Note: the PDK is modified. The flow below ran on ASAP7 with modified .lib files, in which the cells' delays, pin capacitances and power were randomly rescaled. The results are therefore not those of the original ASAP7. The other PDK files (.lef, .gds, wire RC) are unchanged.

==> config.mk <==
export PLATFORM = asap7
export DESIGN_NAME = fetch_ctrl
export DESIGN_NICKNAME = d
export VERILOG_FILES = /design/src/rtl/fetch_ctrl_pkg.sv /design/src/rtl/fetch_skid_buf.sv /design/src/rtl/fetch_ctrl.sv
export SDC_FILE = /design/constraint.sdc
export NUM_CORES = 1
export LEC_CHECK = 0
export BUFFER_PORTS_ARGS = -buffer_cell BUFx2_ASAP7_75t_R
export CAP_MARGIN = 20
export CORE_MARGIN = 1.5
export CORE_UTILIZATION = 60
export CORNER = TC
export CTS_CLUSTER_SIZE = 14
export DETAILED_ROUTE_END_ITERATION = 6
export PLACE_DENSITY_LB_ADDON = 0.15
export SETUP_SLACK_MARGIN = 20.0
export SLEW_MARGIN = 20
export SYNTH_ARGS = -nofsm -noshare
export SYNTH_HDL_FRONTEND = slang
export SYNTH_SLANG_ARGS = --single-unit
export TC_NLDM_LIB_FILES = /design/modified/asap7sc7p5t_AO_RVT_TT_nldm_211120.lib /design/modified/asap7sc7p5t_INVBUF_RVT_TT_nldm_220122.lib /design/modified/asap7sc7p5t_OA_RVT_TT_nldm_211120.lib /design/modified/asap7sc7p5t_SIMPLE_RVT_TT_nldm_211120.lib /design/modified/asap7sc7p5t_SEQ_RVT_TT_nldm_220123.lib
==> constraint.sdc <==
# times in ps, capacitances in fF
create_clock -name clk -period 1623 [get_ports clk]
set_clock_uncertainty 15 [all_clocks]
set_input_delay 324.6 -clock clk [delete_from_list [all_inputs] [get_ports clk]]
set_output_delay 324.6 -clock clk [all_outputs]
set_load 2 [all_outputs]
==> src/rtl/fetch_ctrl_pkg.sv <==
// Shared types for the dual-issue fetch sequencer: FSM states, pair bundle, NOP.
// Optional perf counters are enabled with FETCH_PERF_EN (see fetch_ctrl.sv).
package fetch_ctrl_pkg;

  typedef enum logic [1:0] {
    ST_IDLE  = 2'd0,
    ST_RUN   = 2'd1,
    ST_STALL = 2'd2
  } state_e;

  localparam logic [31:0] NOP_INSTR = 32'h0000_0013;

  localparam int PC_W    = 32;
  localparam int INSTR_W = 32;

  typedef struct packed {
    logic [PC_W-1:0]    pc;
    logic [INSTR_W-1:0] instr1;
    logic [INSTR_W-1:0] instr2;
    logic               valid2;
  } pair_t;

endpackage

==> src/rtl/fetch_skid_buf.sv <==
// One-entry skid plus output register for fetched pairs, valid/ready handshake,
// with a synchronous flush that drops everything held.
module fetch_skid_buf
  import fetch_ctrl_pkg::*;
(
  input  logic  clk,
  input  logic  rst,
  input  logic  flush_i,
  input  logic  in_valid_i,
  input  pair_t in_pair_i,
  input  logic  out_ready_i,
  output logic  out_valid_o,
  output pair_t out_pair_o,
  output logic  skid_vld_o
);

  logic  out_vld_q, out_vld_d;
  logic  skid_vld_q, skid_vld_d;
  pair_t out_q, out_d;
  pair_t skid_q, skid_d;
  logic  free;

  assign free = ~out_vld_q | out_ready_i;

  always_comb begin
    out_vld_d  = out_vld_q;
    skid_vld_d = skid_vld_q;
    out_d      = out_q;
    skid_d     = skid_q;
    if (flush_i) begin
      out_vld_d  = 1'b0;
      skid_vld_d = 1'b0;
    end else if (free) begin
      // older skid entry goes first to keep FIFO order
      if (skid_vld_q) begin
        out_d      = skid_q;
        out_vld_d  = 1'b1;
        skid_vld_d = in_valid_i;
        skid_d     = in_pair_i;
      end else begin
        out_vld_d = in_valid_i;
        if (in_valid_i) out_d = in_pair_i;
      end
    end else if (in_valid_i) begin
      skid_vld_d = 1'b1;
      skid_d     = in_pair_i;
    end
  end

  always_ff @(posedge clk or posedge rst) begin
    if (rst) begin
      out_vld_q  <= 1'b0;
      skid_vld_q <= 1'b0;
      out_q      <= '0;
      skid_q     <= '0;
    end else begin
      out_vld_q  <= out_vld_d;
      skid_vld_q <= skid_vld_d;
      out_q      <= out_d;
      skid_q     <= skid_d;
    end
  end

  assign out_valid_o = out_vld_q;
  assign out_pair_o  = out_q;
  assign skid_vld_o  = skid_vld_q;

endmodule

==> src/rtl/fetch_ctrl.sv <==
// Fetch PC sequencer for a 2-word synchronous ROM with redirect and skid buffer.
// Define FETCH_PERF_EN to add the perf_pairs/perf_stall/perf_redir counters.
module fetch_ctrl
  import fetch_ctrl_pkg::*;
#(
  parameter int          ADDR_W   = 10,
  parameter logic [31:0] RESET_PC = 32'h0
) (
  input  logic              clk,
  input  logic              rst,
  input  logic              fetch_en,
  input  logic              redir_valid,
  input  logic [31:0]       redir_pc,
  output logic [ADDR_W-1:0] rom_addr,
  input  logic [31:0]       rom_instr1,
  input  logic [31:0]       rom_instr2,
  output logic              out_valid,
  input  logic              out_ready,
  output logic [31:0]       out_pc,
  output logic [31:0]       out_instr1,
  output logic [31:0]       out_instr2,
  output logic              out_valid2
`ifdef FETCH_PERF_EN
  ,
  output logic [31:0]       perf_pairs,
  output logic [31:0]       perf_stall,
  output logic [31:0]       perf_redir
`endif
);

  localparam logic [ADDR_W-1:0] LAST_W = '1;
  localparam logic [ADDR_W-1:0] RST_W  = RESET_PC[ADDR_W+1:2];

  logic [ADDR_W-1:0] pc_q, pc_d;
  logic [ADDR_W-1:0] ifl_w_q, ifl_w_d;
  logic              ifl_vld_q, ifl_vld_d;
  logic              ifl_v2_q, ifl_v2_d;
  state_e            state_q, state_d;

  logic [ADDR_W-1:0] iss_w, nxt_w;
  logic              issue, ret_vld, skid_vld, skid_load;
  pair_t             ret_pair, out_pair;
  logic              unused_pc_bits;

  assign unused_pc_bits = ^{redir_pc[31:ADDR_W+2], redir_pc[1:0]};

  assign iss_w    = redir_valid ? redir_pc[ADDR_W+1:2] : pc_q;
  assign rom_addr = iss_w;
  assign nxt_w    = (iss_w == LAST_W) ? '0 : iss_w + ADDR_W'(2);

  // a redirect flushes the skid, so only fetch_en gates it
  assign issue = fetch_en &
    (redir_valid | (~skid_vld & ~(out_valid & ~out_ready & ifl_vld_q)));

  always_comb begin
    pc_d      = pc_q;
    ifl_vld_d = issue;
    ifl_w_d   = ifl_w_q;
    ifl_v2_d  = ifl_v2_q;
    if (issue) begin
      pc_d     = nxt_w;
      ifl_w_d  = iss_w;
      ifl_v2_d = (iss_w != LAST_W);
    end else if (redir_valid) begin
      pc_d = iss_w;
    end
  end

  assign ret_vld = ifl_vld_q & ~redir_valid;

  always_comb begin
    ret_pair.pc     = {{(30-ADDR_W){1'b0}}, ifl_w_q, 2'b00};
    ret_pair.instr1 = rom_instr1;
    ret_pair.instr2 = ifl_v2_q ? rom_instr2 : NOP_INSTR;
    ret_pair.valid2 = ifl_v2_q;
  end

  assign skid_load = ret_vld & out_valid & ~out_ready;

  always_comb begin
    state_d = state_q;
    unique case (state_q)
      ST_IDLE:  if (fetch_en & ~skid_vld) state_d = ST_RUN;
      ST_RUN: begin
        if (~fetch_en)      state_d = ST_IDLE;
        else if (skid_load) state_d = ST_STALL;
      end
      ST_STALL: if (~skid_vld) state_d = fetch_en ? ST_RUN : ST_IDLE;
      default:  state_d = ST_IDLE;
    endcase
    if (redir_valid) state_d = fetch_en ? ST_RUN : ST_IDLE;
  end

  always_ff @(posedge clk or posedge rst) begin
    if (rst) begin
      pc_q      <= RST_W;
      ifl_w_q   <= '0;
      ifl_vld_q <= 1'b0;
      ifl_v2_q  <= 1'b0;
      state_q   <= ST_IDLE;
    end else begin
      pc_q      <= pc_d;
      ifl_w_q   <= ifl_w_d;
      ifl_vld_q <= ifl_vld_d;
      ifl_v2_q  <= ifl_v2_d;
      state_q   <= state_d;
    end
  end

  fetch_skid_buf u_skid (
    .clk        (clk),
    .rst        (rst),
    .flush_i    (redir_valid),
    .in_valid_i (ret_vld),
    .in_pair_i  (ret_pair),
    .out_ready_i(out_ready),
    .out_valid_o(out_valid),
    .out_pair_o (out_pair),
    .skid_vld_o (skid_vld)
  );

  assign out_pc     = out_pair.pc;
  assign out_instr1 = out_pair.instr1;
  assign out_instr2 = out_pair.instr2;
  assign out_valid2 = out_pair.valid2;

`ifdef FETCH_PERF_EN
  logic [31:0] pairs_q, stall_q, redir_q;

  always_ff @(posedge clk or posedge rst) begin
    if (rst) begin
      pairs_q <= '0;
      stall_q <= '0;
      redir_q <= '0;
    end else begin
      if (out_valid & out_ready)  pairs_q <= pairs_q + 32'd1;
      if (out_valid & ~out_ready) stall_q <= stall_q + 32'd1;
      if (redir_valid)            redir_q <= redir_q + 32'd1;
    end
  end

  assign perf_pairs = pairs_q;
  assign perf_stall = stall_q;
  assign perf_redir = redir_q;
`endif

endmodule
==> asap7_excerpts/config.mk <==
# From asap7/config.mk (excerpt)
# The design's config.mk overrides what is set with ?=.
export DONT_USE_CELLS          = *x1p*_ASAP7* *xp*_ASAP7*
export DONT_USE_CELLS          += SDF* ICG*
export IO_PLACER_H             ?= M4
export IO_PLACER_V             ?= M5
export MIN_ROUTING_LAYER       ?= M2
export MIN_CLK_ROUTING_LAYER   ?= M4
export MAX_ROUTING_LAYER       ?= M7
==> asap7_excerpts/tech.lef <==
# From asap7/lef/asap7_tech_1x_201209.lef (excerpt)
LAYER M2
  TYPE ROUTING ;
  DIRECTION HORIZONTAL ;
  WIDTH 0.018 ;
  PITCH 0.045 0.036 ;
END M2
LAYER M3
  TYPE ROUTING ;
  DIRECTION VERTICAL ;
  PITCH 0.036 ;
  WIDTH 0.018 ;
END M3
LAYER M4
  TYPE ROUTING ;
  DIRECTION HORIZONTAL ;
  PITCH 0.048 ;
  WIDTH 0.024 ;
END M4
LAYER M5
  TYPE ROUTING ;
  DIRECTION VERTICAL ;
  PITCH 0.048 ;
  WIDTH 0.024 ;
END M5
LAYER M6
  TYPE ROUTING ;
  DIRECTION HORIZONTAL ;
  PITCH 0.064 ;
  WIDTH 0.032 ;
END M6
LAYER M7
  TYPE ROUTING ;
  DIRECTION VERTICAL ;
  PITCH 0.064 ;
  WIDTH 0.032 ;
  TYPE ROUTING ;
  DIRECTION VERTICAL ;
END M7
# From asap7/lef/asap7sc7p5t_28_R_1x_220121a.lef (excerpt)
SITE asap7sc7p5t
  CLASS CORE ;
  SIZE 0.054 BY 0.270 ;
END asap7sc7p5t
==> asap7_excerpts/setRC.tcl <==
# From asap7/setRC.tcl (excerpt)
# kohm/um and fF/um, for estimates until the routed wires are extracted.
set_layer_rc -layer M2 -resistance 4.62311E-02 -capacitance 1.84542E-01
set_layer_rc -layer M3 -resistance 3.63251E-02 -capacitance 1.53955E-01
set_layer_rc -layer M4 -resistance 2.03083E-02 -capacitance 1.89434E-01
set_layer_rc -layer M5 -resistance 1.93005E-02 -capacitance 1.71593E-01
set_layer_rc -layer M6 -resistance 1.18619E-02 -capacitance 1.76146E-01
set_layer_rc -layer M7 -resistance 1.25311E-02 -capacitance 1.47030E-01
set_wire_rc -signal -resistance 3.23151E-02 -capacitance 1.73323E-01
set_wire_rc -clock -resistance 5.13971E-02 -capacitance 1.44549E-01
==> asap7_excerpts/modified/cells.lib <==
/* modified .lib (not the original values) */
/* Excerpt of the modified library that the flow read. Cells: for some kinds of gate, the type with
   the most total area after synthesis. Some cells of the worst setup path after synthesis are
   included. Delay tables are given for some arcs of that path, cut to the rows and columns near its
   slews and loads. Further tables are examples, with their first few index points only. All files
   have the units and conditions of the first. Everything else is left out. */
/* /design/modified/asap7sc7p5t_AO_RVT_TT_nldm_211120.lib (modified) */
library (asap7sc7p5t_AO_RVT_TT_nldm_211120) {
  delay_model : table_lookup;
  capacitive_load_unit (1,ff);
  leakage_power_unit : "1pW";
  time_unit : "1ps";
  voltage_unit : "1V";
  nom_voltage : 0.7;
  lu_table_template (delay_template_7x7_x1) {
    variable_1 : input_net_transition;
    variable_2 : total_output_net_capacitance;
  }
  cell (AO21x1_ASAP7_75t_R) {
    area : 0.08748;
    leakage_power () {
      value : 140.746;
    }
    pin (Y) {
      direction : output;
      function : "(A1 * A2) + (B)";
      max_capacitance : 46.08;
      timing () {
        related_pin : "A1";
        timing_sense : positive_unate;
        timing_type : combinational;
        cell_rise (delay_template_7x7_x1) {
          index_1 ("5, 10");
          index_2 ("0.72, 1.44");
          values ( \
            "20.8673, 24.9631", \
            "22.2539, 26.3476" \
          );
        }
      }
    }
    pin (A1) {
      direction : input;
      capacitance : 0.556025;
      rise_capacitance : 0.556025;
      fall_capacitance : 0.547479;
    }
    pin (A2) {
      direction : input;
      capacitance : 0.57002;
      rise_capacitance : 0.57002;
      fall_capacitance : 0.56961;
    }
    pin (B) {
      direction : input;
      capacitance : 0.570737;
      rise_capacitance : 0.56451;
      fall_capacitance : 0.570737;
    }
  }
}
/* /design/modified/asap7sc7p5t_INVBUF_RVT_TT_nldm_220122.lib (modified) */
library (asap7sc7p5t_INVBUF_RVT_TT_nldm_211120) {
  lu_table_template (delay_template_7x7_x1) {
    variable_1 : input_net_transition;
    variable_2 : total_output_net_capacitance;
  }
  cell (BUFx2_ASAP7_75t_R) {
    area : 0.0729;
    leakage_power () {
      value : 208.732;
    }
    pin (Y) {
      direction : output;
      function : "A";
      max_capacitance : 92.16;
      timing () {
        related_pin : "A";
        timing_sense : positive_unate;
        timing_type : combinational;
        cell_fall (delay_template_7x7_x1) {
          index_1 ("10, 20");
          index_2 ("5.76, 11.52");
          values ( \
            "39.5985, 53.0519", \
            "44.5015, 58.0967" \
          );
        }
      }
    }
    pin (A) {
      direction : input;
      capacitance : 0.571679;
      rise_capacitance : 0.571679;
      fall_capacitance : 0.571626;
    }
  }
  cell (BUFx6f_ASAP7_75t_R) {
    area : 0.1458;
    pin (Y) {
      direction : output;
      function : "A";
      max_capacitance : 184.32;
      timing () {
        related_pin : "A";
        timing_sense : positive_unate;
        timing_type : combinational;
        cell_fall (delay_template_7x7_x1) {
          index_1 ("5, 10");
          index_2 ("5.76, 11.52, 23.04");
          values ( \
            "25.165, 30.3911, 39.7197", \
            "27.7113, 32.948, 42.2909" \
          );
        }
      }
    }
    pin (A) {
      direction : input;
      capacitance : 1.28707;
      rise_capacitance : 1.28581;
      fall_capacitance : 1.28707;
    }
  }
  cell (INVx1_ASAP7_75t_R) {
    area : 0.04374;
    leakage_power () {
      value : 67.018;
    }
    pin (Y) {
      direction : output;
      function : "!A";
      max_capacitance : 46.08;
      timing () {
        related_pin : "A";
        timing_sense : negative_unate;
        timing_type : combinational;
        cell_rise (delay_template_7x7_x1) {
          index_1 ("20, 40");
          index_2 ("0.72, 1.44, 2.88");
          values ( \
            "20.9837, 27.6362, 38.3079", \
            "28.3987, 37.4645, 51.1073" \
          );
        }
      }
    }
    pin (A) {
      direction : input;
      capacitance : 0.564134;
      rise_capacitance : 0.564134;
      fall_capacitance : 0.563879;
    }
  }
}
/* /design/modified/asap7sc7p5t_OA_RVT_TT_nldm_211120.lib (modified) */
library (asap7sc7p5t_OA_RVT_TT_nldm_211120) {
  lu_table_template (delay_template_7x7_x1) {
    variable_1 : input_net_transition;
    variable_2 : total_output_net_capacitance;
  }
  power_lut_template (power_template_7x7_x1) {
    variable_1 : input_transition_time;
    variable_2 : total_output_net_capacitance;
  }
  cell (OA211x2_ASAP7_75t_R) {
    area : 0.11664;
    leakage_power () {
      value : 210.733;
    }
    pin (Y) {
      direction : output;
      function : "(A1 * B * C) + (A2 * B * C)";
      max_capacitance : 92.16;
      internal_power () {
        related_pin : "C";
        when : "(!A1 * A2 * B)";
        rise_power (power_template_7x7_x1) {
          index_1 ("5, 10");
          index_2 ("1.44, 2.88");
          values ( \
            "0.107646, 0.111182", \
            "0.106519, 0.110134" \
          );
        }
      }
    }
    pin (A1) {
      direction : input;
      capacitance : 0.444164;
      rise_capacitance : 0.439642;
      fall_capacitance : 0.444164;
    }
    pin (A2) {
      direction : input;
      capacitance : 0.470386;
      rise_capacitance : 0.470152;
      fall_capacitance : 0.470386;
    }
    pin (B) {
      direction : input;
      capacitance : 0.358369;
      rise_capacitance : 0.358369;
      fall_capacitance : 0.35267;
    }
    pin (C) {
      direction : input;
      capacitance : 0.368053;
      rise_capacitance : 0.368053;
      fall_capacitance : 0.360229;
    }
  }
  cell (OA21x2_ASAP7_75t_R) {
    area : 0.10206;
    pin (Y) {
      direction : output;
      function : "(A1 * B) + (A2 * B)";
      max_capacitance : 92.16;
      timing () {
        related_pin : "A2";
        timing_sense : positive_unate;
        timing_type : combinational;
        cell_fall (delay_template_7x7_x1) {
          index_1 ("20, 40");
          index_2 ("2.88, 5.76");
          values ( \
            "43.7827, 51.7046", \
            "52.116, 60.0714" \
          );
        }
      }
    }
    pin (A1) {
      direction : input;
      capacitance : 0.504762;
      rise_capacitance : 0.497902;
      fall_capacitance : 0.504762;
    }
    pin (A2) {
      direction : input;
      capacitance : 0.532251;
      rise_capacitance : 0.531371;
      fall_capacitance : 0.532251;
    }
    pin (B) {
      direction : input;
      capacitance : 0.521115;
      rise_capacitance : 0.521115;
      fall_capacitance : 0.514251;
    }
  }
}
/* /design/modified/asap7sc7p5t_SIMPLE_RVT_TT_nldm_211120.lib (modified) */
library (asap7sc7p5t_SIMPLE_RVT_TT_nldm_211120) {
  lu_table_template (delay_template_7x7_x1) {
    variable_1 : input_net_transition;
    variable_2 : total_output_net_capacitance;
  }
  power_lut_template (power_template_7x7_x1) {
    variable_1 : input_transition_time;
    variable_2 : total_output_net_capacitance;
  }
  cell (AND2x2_ASAP7_75t_R) {
    area : 0.08748;
    leakage_power () {
      value : 148.288;
    }
    pin (Y) {
      direction : output;
      function : "(A * B)";
      max_capacitance : 92.16;
      timing () {
        related_pin : "A";
        timing_sense : positive_unate;
        timing_type : combinational;
        cell_rise (delay_template_7x7_x1) {
          index_1 ("5, 10");
          index_2 ("1.44, 2.88, 5.76");
          values ( \
            "30.8059, 36.4865, 46.356", \
            "32.7262, 38.3896, 48.2971" \
          );
        }
      }
    }
    pin (A) {
      direction : input;
      capacitance : 0.381828;
      rise_capacitance : 0.381828;
      fall_capacitance : 0.371381;
    }
    pin (B) {
      direction : input;
      capacitance : 0.415794;
      rise_capacitance : 0.41556;
      fall_capacitance : 0.415794;
    }
  }
  cell (MAJx2_ASAP7_75t_R) {
    area : 0.13122;
    leakage_power () {
      value : 178.943;
    }
    pin (Y) {
      direction : output;
      function : "(A * B) + (A * C) + (B * C)";
      max_capacitance : 92.16;
      timing () {
        related_pin : "A";
        timing_sense : positive_unate;
        timing_type : combinational;
        cell_rise (delay_template_7x7_x1) {
          index_1 ("5, 10, 20");
          index_2 ("1.44, 2.88, 5.76");
          values ( \
            "28.5665, 33.6356, 42.2424", \
            "30.5111, 35.57, 44.1765", \
            "34.7751, 39.8143, 48.4197" \
          );
        }
      }
    }
    pin (A) {
      direction : input;
      capacitance : 0.543832;
      rise_capacitance : 0.543501;
      fall_capacitance : 0.543832;
    }
    pin (B) {
      direction : input;
      capacitance : 1.02622;
      rise_capacitance : 1.01808;
      fall_capacitance : 1.02622;
    }
    pin (C) {
      direction : input;
      capacitance : 0.872699;
      rise_capacitance : 0.872699;
      fall_capacitance : 0.871942;
    }
  }
  cell (NAND2x1_ASAP7_75t_R) {
    area : 0.08748;
    leakage_power () {
      value : 80.2872;
    }
    pin (Y) {
      direction : output;
      function : "(!A) + (!B)";
      max_capacitance : 46.08;
      timing () {
        related_pin : "A";
        timing_sense : negative_unate;
        timing_type : combinational;
        cell_rise (delay_template_7x7_x1) {
          index_1 ("5, 10");
          index_2 ("0.72, 1.44, 2.88");
          values ( \
            "13.6978, 17.6105, 25.2421", \
            "15.9621, 20.0033, 27.6094" \
          );
        }
      }
      internal_power () {
        related_pin : "B";
        rise_power (power_template_7x7_x1) {
          index_1 ("5, 10");
          index_2 ("0.72, 1.44");
          values ( \
            "0.155116, 0.161286", \
            "0.149014, 0.153848" \
          );
        }
      }
    }
    pin (A) {
      direction : input;
      capacitance : 0.881263;
      rise_capacitance : 0.881263;
      fall_capacitance : 0.849034;
    }
    pin (B) {
      direction : input;
      capacitance : 0.881395;
      rise_capacitance : 0.88007;
      fall_capacitance : 0.881395;
    }
  }
  cell (NOR2x1_ASAP7_75t_R) {
    area : 0.08748;
    leakage_power () {
      value : 71.3946;
    }
    pin (Y) {
      direction : output;
      function : "(!A * !B)";
      max_capacitance : 46.08;
      timing () {
        related_pin : "A";
        timing_sense : negative_unate;
        timing_type : combinational;
        cell_rise (delay_template_7x7_x1) {
          index_1 ("5, 10");
          index_2 ("0.72, 1.44, 2.88");
          values ( \
            "13.6743, 17.808, 25.9515", \
            "15.8897, 20.056, 28.2419" \
          );
        }
      }
    }
    pin (A) {
      direction : input;
      capacitance : 0.741006;
      rise_capacitance : 0.71317;
      fall_capacitance : 0.741006;
    }
    pin (B) {
      direction : input;
      capacitance : 0.752713;
      rise_capacitance : 0.752713;
      fall_capacitance : 0.750885;
    }
  }
  cell (OR3x1_ASAP7_75t_R) {
    area : 0.08748;
    leakage_power () {
      value : 155.095;
    }
    pin (Y) {
      direction : output;
      function : "(A) + (B) + (C)";
      max_capacitance : 46.08;
      timing () {
        related_pin : "A";
        timing_sense : positive_unate;
        timing_type : combinational;
        cell_rise (delay_template_7x7_x1) {
          index_1 ("5, 10, 20");
          index_2 ("0.72, 1.44, 2.88");
          values ( \
            "17.4292, 21.4382, 29.0567", \
            "19.6243, 23.6257, 31.2563", \
            "23.3906, 27.4017, 35.0407" \
          );
        }
      }
    }
    pin (A) {
      direction : input;
      capacitance : 0.455462;
      rise_capacitance : 0.455462;
      fall_capacitance : 0.453847;
    }
    pin (B) {
      direction : input;
      capacitance : 0.425858;
      rise_capacitance : 0.417142;
      fall_capacitance : 0.425858;
    }
    pin (C) {
      direction : input;
      capacitance : 0.426078;
      rise_capacitance : 0.416549;
      fall_capacitance : 0.426078;
    }
  }
  cell (TIEHIx1_ASAP7_75t_R) {
    area : 0.04374;
    leakage_power () {
      value : 1.01713;
    }
    pin (H) {
      direction : output;
      function : "1";
    }
  }
  cell (XNOR2x1_ASAP7_75t_R) {
    area : 0.17496;
    leakage_power () {
      value : 257.906;
    }
    pin (Y) {
      direction : output;
      function : "(A * B) + (!A * !B)";
      max_capacitance : 46.08;
      timing () {
        related_pin : "A";
        timing_sense : positive_unate;
        timing_type : combinational;
        when : "B";
        cell_rise (delay_template_7x7_x1) {
          index_1 ("5, 10, 20");
          index_2 ("0.72, 1.44");
          values ( \
            "34.3085, 38.1762", \
            "36.8636, 40.5612", \
            "42.4355, 46.1146" \
          );
        }
      }
    }
    pin (A) {
      direction : input;
      capacitance : 1.33721;
      rise_capacitance : 1.308;
      fall_capacitance : 1.33721;
    }
    pin (B) {
      direction : input;
      capacitance : 1.33439;
      rise_capacitance : 1.32479;
      fall_capacitance : 1.33439;
    }
  }
}
/* /design/modified/asap7sc7p5t_SEQ_RVT_TT_nldm_220123.lib (modified) */
library (asap7sc7p5t_SEQ_RVT_TT_nldm_220123) {
  lu_table_template (delay_template_7x7) {
    variable_1 : input_net_transition;
    variable_2 : total_output_net_capacitance;
  }
  power_lut_template (passive_power_template_7x1) {
    variable_1 : input_transition_time;
  }
  cell (DFFASRHQNx1_ASAP7_75t_R) {
    area : 0.37908;
    leakage_power () {
      value : 248.157;
    }
    pin (QN) {
      direction : output;
      function : "IQN";
      max_capacitance : 46.08;
      timing () {
        related_pin : "CLK";
        timing_sense : non_unate;
        timing_type : rising_edge;
        cell_rise (delay_template_7x7) {
          index_1 ("5, 10, 20");
          index_2 ("0.72, 1.44");
          values ( \
            "63.5946, 70.026", \
            "65.7333, 72.1625", \
            "69.894, 76.3447" \
          );
        }
      }
    }
    pin (CLK) {
      direction : input;
      capacitance : 0.370319;
      rise_capacitance : 0.370319;
      fall_capacitance : 0.368877;
      internal_power () {
        when : "(!D * !RESETN * !SETN * !QN)";
        rise_power (passive_power_template_7x1) {
          index_1 ("5, 10, 20");
          values ( \
            "0.208271, 0.206004, 0.202198" \
          );
        }
      }
    }
    pin (D) {
      direction : input;
      capacitance : 0.449343;
      rise_capacitance : 0.449343;
      fall_capacitance : 0.447004;
    }
    pin (RESETN) {
      direction : input;
      capacitance : 0.591832;
      rise_capacitance : 0.591832;
      fall_capacitance : 0.589859;
    }
    pin (SETN) {
      direction : input;
      capacitance : 0.86356;
      rise_capacitance : 0.861792;
      fall_capacitance : 0.86356;
    }
    ff (IQN,IQNN) {
      clear : "!SETN";
      clocked_on : "CLK";
      next_state : "!D";
      preset : "!RESETN";
    }
  }
}
The following results are with the modified .lib, not the original.
Cells and area after synthesis, for the excerpt's cell types
{"cell": "DFFASRHQNx1", "n": 174, "total_area_um2": 65.960}
{"cell": "NAND2x1", "n": 125, "total_area_um2": 10.935}
{"cell": "OA211x2", "n": 75, "total_area_um2": 8.748}
{"cell": "AO21x1", "n": 83, "total_area_um2": 7.261}
{"cell": "OA21x2", "n": 59, "total_area_um2": 6.022}
{"cell": "BUFx2", "n": 79, "total_area_um2": 5.759}
{"cell": "INVx1", "n": 96, "total_area_um2": 4.199}
{"cell": "NOR2x1", "n": 37, "total_area_um2": 3.237}
{"cell": "AND2x2", "n": 33, "total_area_um2": 2.887}
{"cell": "OR3x1", "n": 11, "total_area_um2": 0.962}
{"cell": "XNOR2x1", "n": 2, "total_area_um2": 0.350}
{"cell": "BUFx6f", "n": 1, "total_area_um2": 0.146}
{"cell": "MAJx2", "n": 1, "total_area_um2": 0.131}
{"cell": "TIEHIx1", "n": 1, "total_area_um2": 0.044}
{"cell": "other types (16)", "n": 67, "total_area_um2": 7.582}
{"cell": "all cells", "n": 844, "total_area_um2": 124.222}

Slew, load and delay along the worst setup path after synthesis
Ideal clock, no wire load.
{"block": "synth_launch", "path_type": "input-to-output", "port_arrival_ps": 324.6}
{"cell": "BUFx6f", "pins": "A->Y", "edge_in_out": "fall->fall", "in_slew_ps": 0.0, "output_load_fF": 7.10, "arc_delay_ps": 23.8}
{"cell": "BUFx2", "pins": "A->Y", "edge_in_out": "fall->fall", "in_slew_ps": 17.7, "output_load_fF": 6.93, "arc_delay_ps": 46.1}
{"cell": "OA21x2", "pins": "A2->Y", "edge_in_out": "fall->fall", "in_slew_ps": 38.3, "output_load_fF": 3.78, "arc_delay_ps": 53.9}
{"cell": "INVx1", "pins": "A->Y", "edge_in_out": "fall->rise", "in_slew_ps": 27.0, "output_load_fF": 2.85, "arc_delay_ps": 42.6}
{"block": "synth_path_end", "arrival_time_ps": 491.0, "t_required_ps": 1283.4, "setup_slack_ps": 792.4}

The following results are with the modified .lib, not the original.
==> flow_summary_export.csv <==
group,metric,value,unit
status,status,"complete, no violations",
clocking,numCtsBuffers,17,
power,p_sw,0.000104,W
critical_path,worst-endpoint-arrival,577,ps
clocking,cts_tree,"done",
cells_and_area,drive_above_1_share,34.0,%
clocking,cts.sinks,174,
routing,drt_first_pass_iters,4,
hold_path,holdPathStages,1,
routing,drc_errors,0,
die,dieArea,302,sq um
clocking,ctsRootBufferMaster,"BUFx4",
routing,vias_per_cell,6.72,
critical_path,rrSetupSlack,968,ps
cells_and_area,fin_area,148,sq um
synthesis,netlist_top_cells_area,"DFFASRHQNx1, NAND2x1, OA211x2, AO21x1, OA21x2",
synthesis,synthArstFlopShare,100,%
cells_and_area,final-instance-count-excl-fill,1266,
die,io_pins,209,
timing,setup_tns,0,ps
power,power_density,1990,nW/um^2
grt,track_usage,9.64,%
cells_and_area,antenna_cells,0,
die,die_y,17.4,microns
critical_path,critPathLaunchType,"input pin",
power,internal_power,0.000190,W
timing,finalHoldViolCount,0,
routing,drt-total-wl,2420,microns
clocking,postCtsSetupBuffers,0,
flow_run,cap_violations,0,
placement,hpwl,1620,microns
placement,place_area,142,sq um
synthesis,synth_cell_types,30,
timing,tightest_slew,243,ps
hold_path,min_to,"u_skid.out_pair_o[18]$_DFFE_PP0P_",
power,clkPwrFrac,28.1,%
power,seq_power_share,45.3,%
grt,grt_overflow_total,0,
critical_path,slowest_delay,72,ps
synthesis,synth_top_area_share,53.1,%
routing,wl_m4,296,microns
synthesis,synth_common_cells,"DFFASRHQNx1, NAND2x1, INVx1",
clocking,clk_latency,125,ps
clocking,cts_hold_buf,0,
die,fp.coreArea,202,sq um
routing,antenna_left,0,
synthesis,netlist_instances,844,
power,switching_share,35.3,%
timing,max-slew-margin-rel,24.2,%
critical_path,crit_top_cell,"BUFx2",
synthesis,synth_top_area_cell,"DFFASRHQNx1",
cells_and_area,nets,1250,
cells_and_area,area.growth.synth_to_final,19.3,%
critical_path,r2r-start,"u_skid.skid_vld_o$_DFFE_PP0P_",
timing,fmax,1.09,GHz
critical_path,critPathCaptureType,"primary output",
grt,grt_max_degree,110,
timing,setup_viol,0,
placement,dp.cells,1230,
synthesis,synth-seq-cells,174,
critical_path,path_max_fanout,29,
power,power_leakage,112,nW
routing,first_iter_violations,214,
synthesis,yosysSeqAreaShare,53.1,%
hold_path,min_path_type,"flip-flop to flip-flop",
synthesis,syn-cell-area,124,sq um
clocking,cts-resized-gates,0,
timing,post-route-period-util,56.5,%
clocking,clk_path_buf_depth,2,
power,comb_power_share,26.5,%
synthesis,yosysWarnings,1,
power,ir_drop,660,uV
synthesis,yosys.cell_count.top_type,"DFFASRHQNx1",
synthesis,avgSynthCellArea,0.147,sq um
critical_path,cp.required,1283,ps
clocking,h-tree-depth,4,
routing,vias,8510,
synthesis,synth-main-ff-cell,"DFFASRHQNx1",
die,floorplan.initialDensity,61.6,%
clocking,cts.reportedPaths.clkPinSlew,23,ps
critical_path,cp_cell_sequence,"BUFx2 -> NAND2x1 -> OA21x2 -> INVx1 -> BUFx2",
routing,wl_m3,1150,microns
grt,grt_pass1_wl,3830,microns
critical_path,path_class,"input pin to primary output",
grt,first_global_vias,7602,
timing,rsz0062_at_grt,"false",
critical_path,slowest_stage,"BUFx2",
die,die_w,17.4,microns
die,rows,52,
placement,gp_routability_congestion,0.544,
critical_path,r2r_end,"u_skid.out_pair_o[58]$_DFFE_PP0P_",
routing,wl_m2,856,microns
critical_path,r2r_cells,7,
hold_path,min-delay-start,"u_skid.out_pair_o[18]$_DFFE_PP0P_",
timing,min_period,917,ps
timing,drv_slew,0,
placement,io_buffers,164,
routing,wl_per_cell,1.91,microns
==> metrics by stage <==
step	util, %	power [W]	hold WS (ps)	setup slack, ps
2_1_floorplan	-	0.000193	55.0	596
3_3_place_gp	70.6	0.000212	57.0	711
3_5_place_dp	70.6	0.000213	57.5	708
4_1_cts	72.8	0.000295	56.8	706
5_1_grt	73.5	0.000306	58.9	696
6_report	73.5	0.000294	56.2	706
==> flip-flops by register name (all words and copies together), names as in the netlist <==
signal	count
u_skid.skid_vld_o	1
ifl_v2_q	1
u_skid.out_valid_o	1
ifl_w_q	10
u_skid.out_pair_o	75
pc_q	10
ifl_vld_q	1
u_skid.skid_q	75
==> worst max-delay path by stage <==
stage	from	endpoint	slack (ps)	cells after the start
5_1_grt	redir_valid	rom_addr[6]	696	5
6_report	redir_valid	rom_addr[6]	706	5
2_1_floorplan	rst	ifl_v2_q$_DFFE_PP0P_	596	1
4_1_cts	redir_valid	rom_addr[6]	706	5
3_5_place_dp	redir_valid	rom_addr[6]	708	5
3_3_place_gp	redir_valid	rom_addr[6]	711	5
==> cell families after synthesis <==
| logic type | count (synthesis) | share of synthesized area [%] |
|---|---|---|
| buffers and inverters | 183 | 8.56 |
| and+or+nand+nor | 223 | 15.9 |
| DFF | 174 | 53.1 |
| adders and majority gates | 1 | 0.106 |
| other | 2 | 0.0704 |
| AOI/OAI and AO/OA | 254 | 21.3 |
| xor gates and xnor gates | 7 | 0.939 |
==> critical path, delay by kind of cell <==
| family | cells | cell delay, ps |
|---|---|---|
| and+or+nand+nor | 1 | 46 |
| buffers and inverters | 3 | 149 |
| AOI/OAI and AO/OA | 1 | 52 |
==> power groups by stage <==
stage          logic (W)  clock network, W  registers [W]
2_1_floorplan  0.0000580                 0       0.000135
5_1_grt        0.0000835         0.0000877       0.000135
3_3_place_gp   0.0000762                 0       0.000135
4_1_cts        0.0000779         0.0000837       0.000134
3_5_place_dp   0.0000773                 0       0.000136
6_report       0.0000781         0.0000828       0.000133
==> per-layer routing <==
| layer | vias up | global-route usage, % |
|---|---|---|
| M1 | 3123 | - |
| M2 | 4648 | 22.8 |
| M3 | 617 | 18.0 |
| M4 | 118 | 3.55 |
| M5 | 2 | 3.31 |
| M6 | 2 | 0 |
| M7 | - | 0 |
==> cell usage in the layout, fill, tap and decap left out, types with 2 or more instances in the layout <==
master,netlist,routed
BUFx5,0,2
INVx4,0,2
OA211x2,75,75
INVx3,0,8
DFFASRHQNx1,174,174
INVx1,96,96
AOI21x1,32,32
OR2x2,9,9
XOR2x2,2,2
NAND2x1,125,125
BUFx10,0,16
XNOR2x1,2,2
AO21x1,83,82
AND3x1,3,3
TIELOx1,1,22
INVx5,0,2
BUFx2,79,164
XNOR2x2,2,2
OA21x2,59,59
OR3x1,11,11
NOR2x1,37,37
NOR3x1,2,2
AND2x2,33,33
OR4x1,2,2
OAI21x1,2,2
TIEHIx1,1,174
BUFx16f,0,2
INVx2,3,3
BUFx3,4,7
==> cell type report <==
| class | instances | area, sq um |
|---|---|---|
| Clock buffer | 19 | 3.60 |
| Clock inverter | 13 | 0.977 |
| Fill cell | 1090 | 53.4 |
| Inverter | 99 | 4.48 |
| Multi-Input combinational cell | 485 | 47.6 |
| Sequential cell | 174 | 66.0 |
| Tap cell | 104 | 3.03 |
| Tie cell | 196 | 8.57 |
| Timing Repair Buffer | 176 | 14.1 |
(Power assumes the default switching activity.)
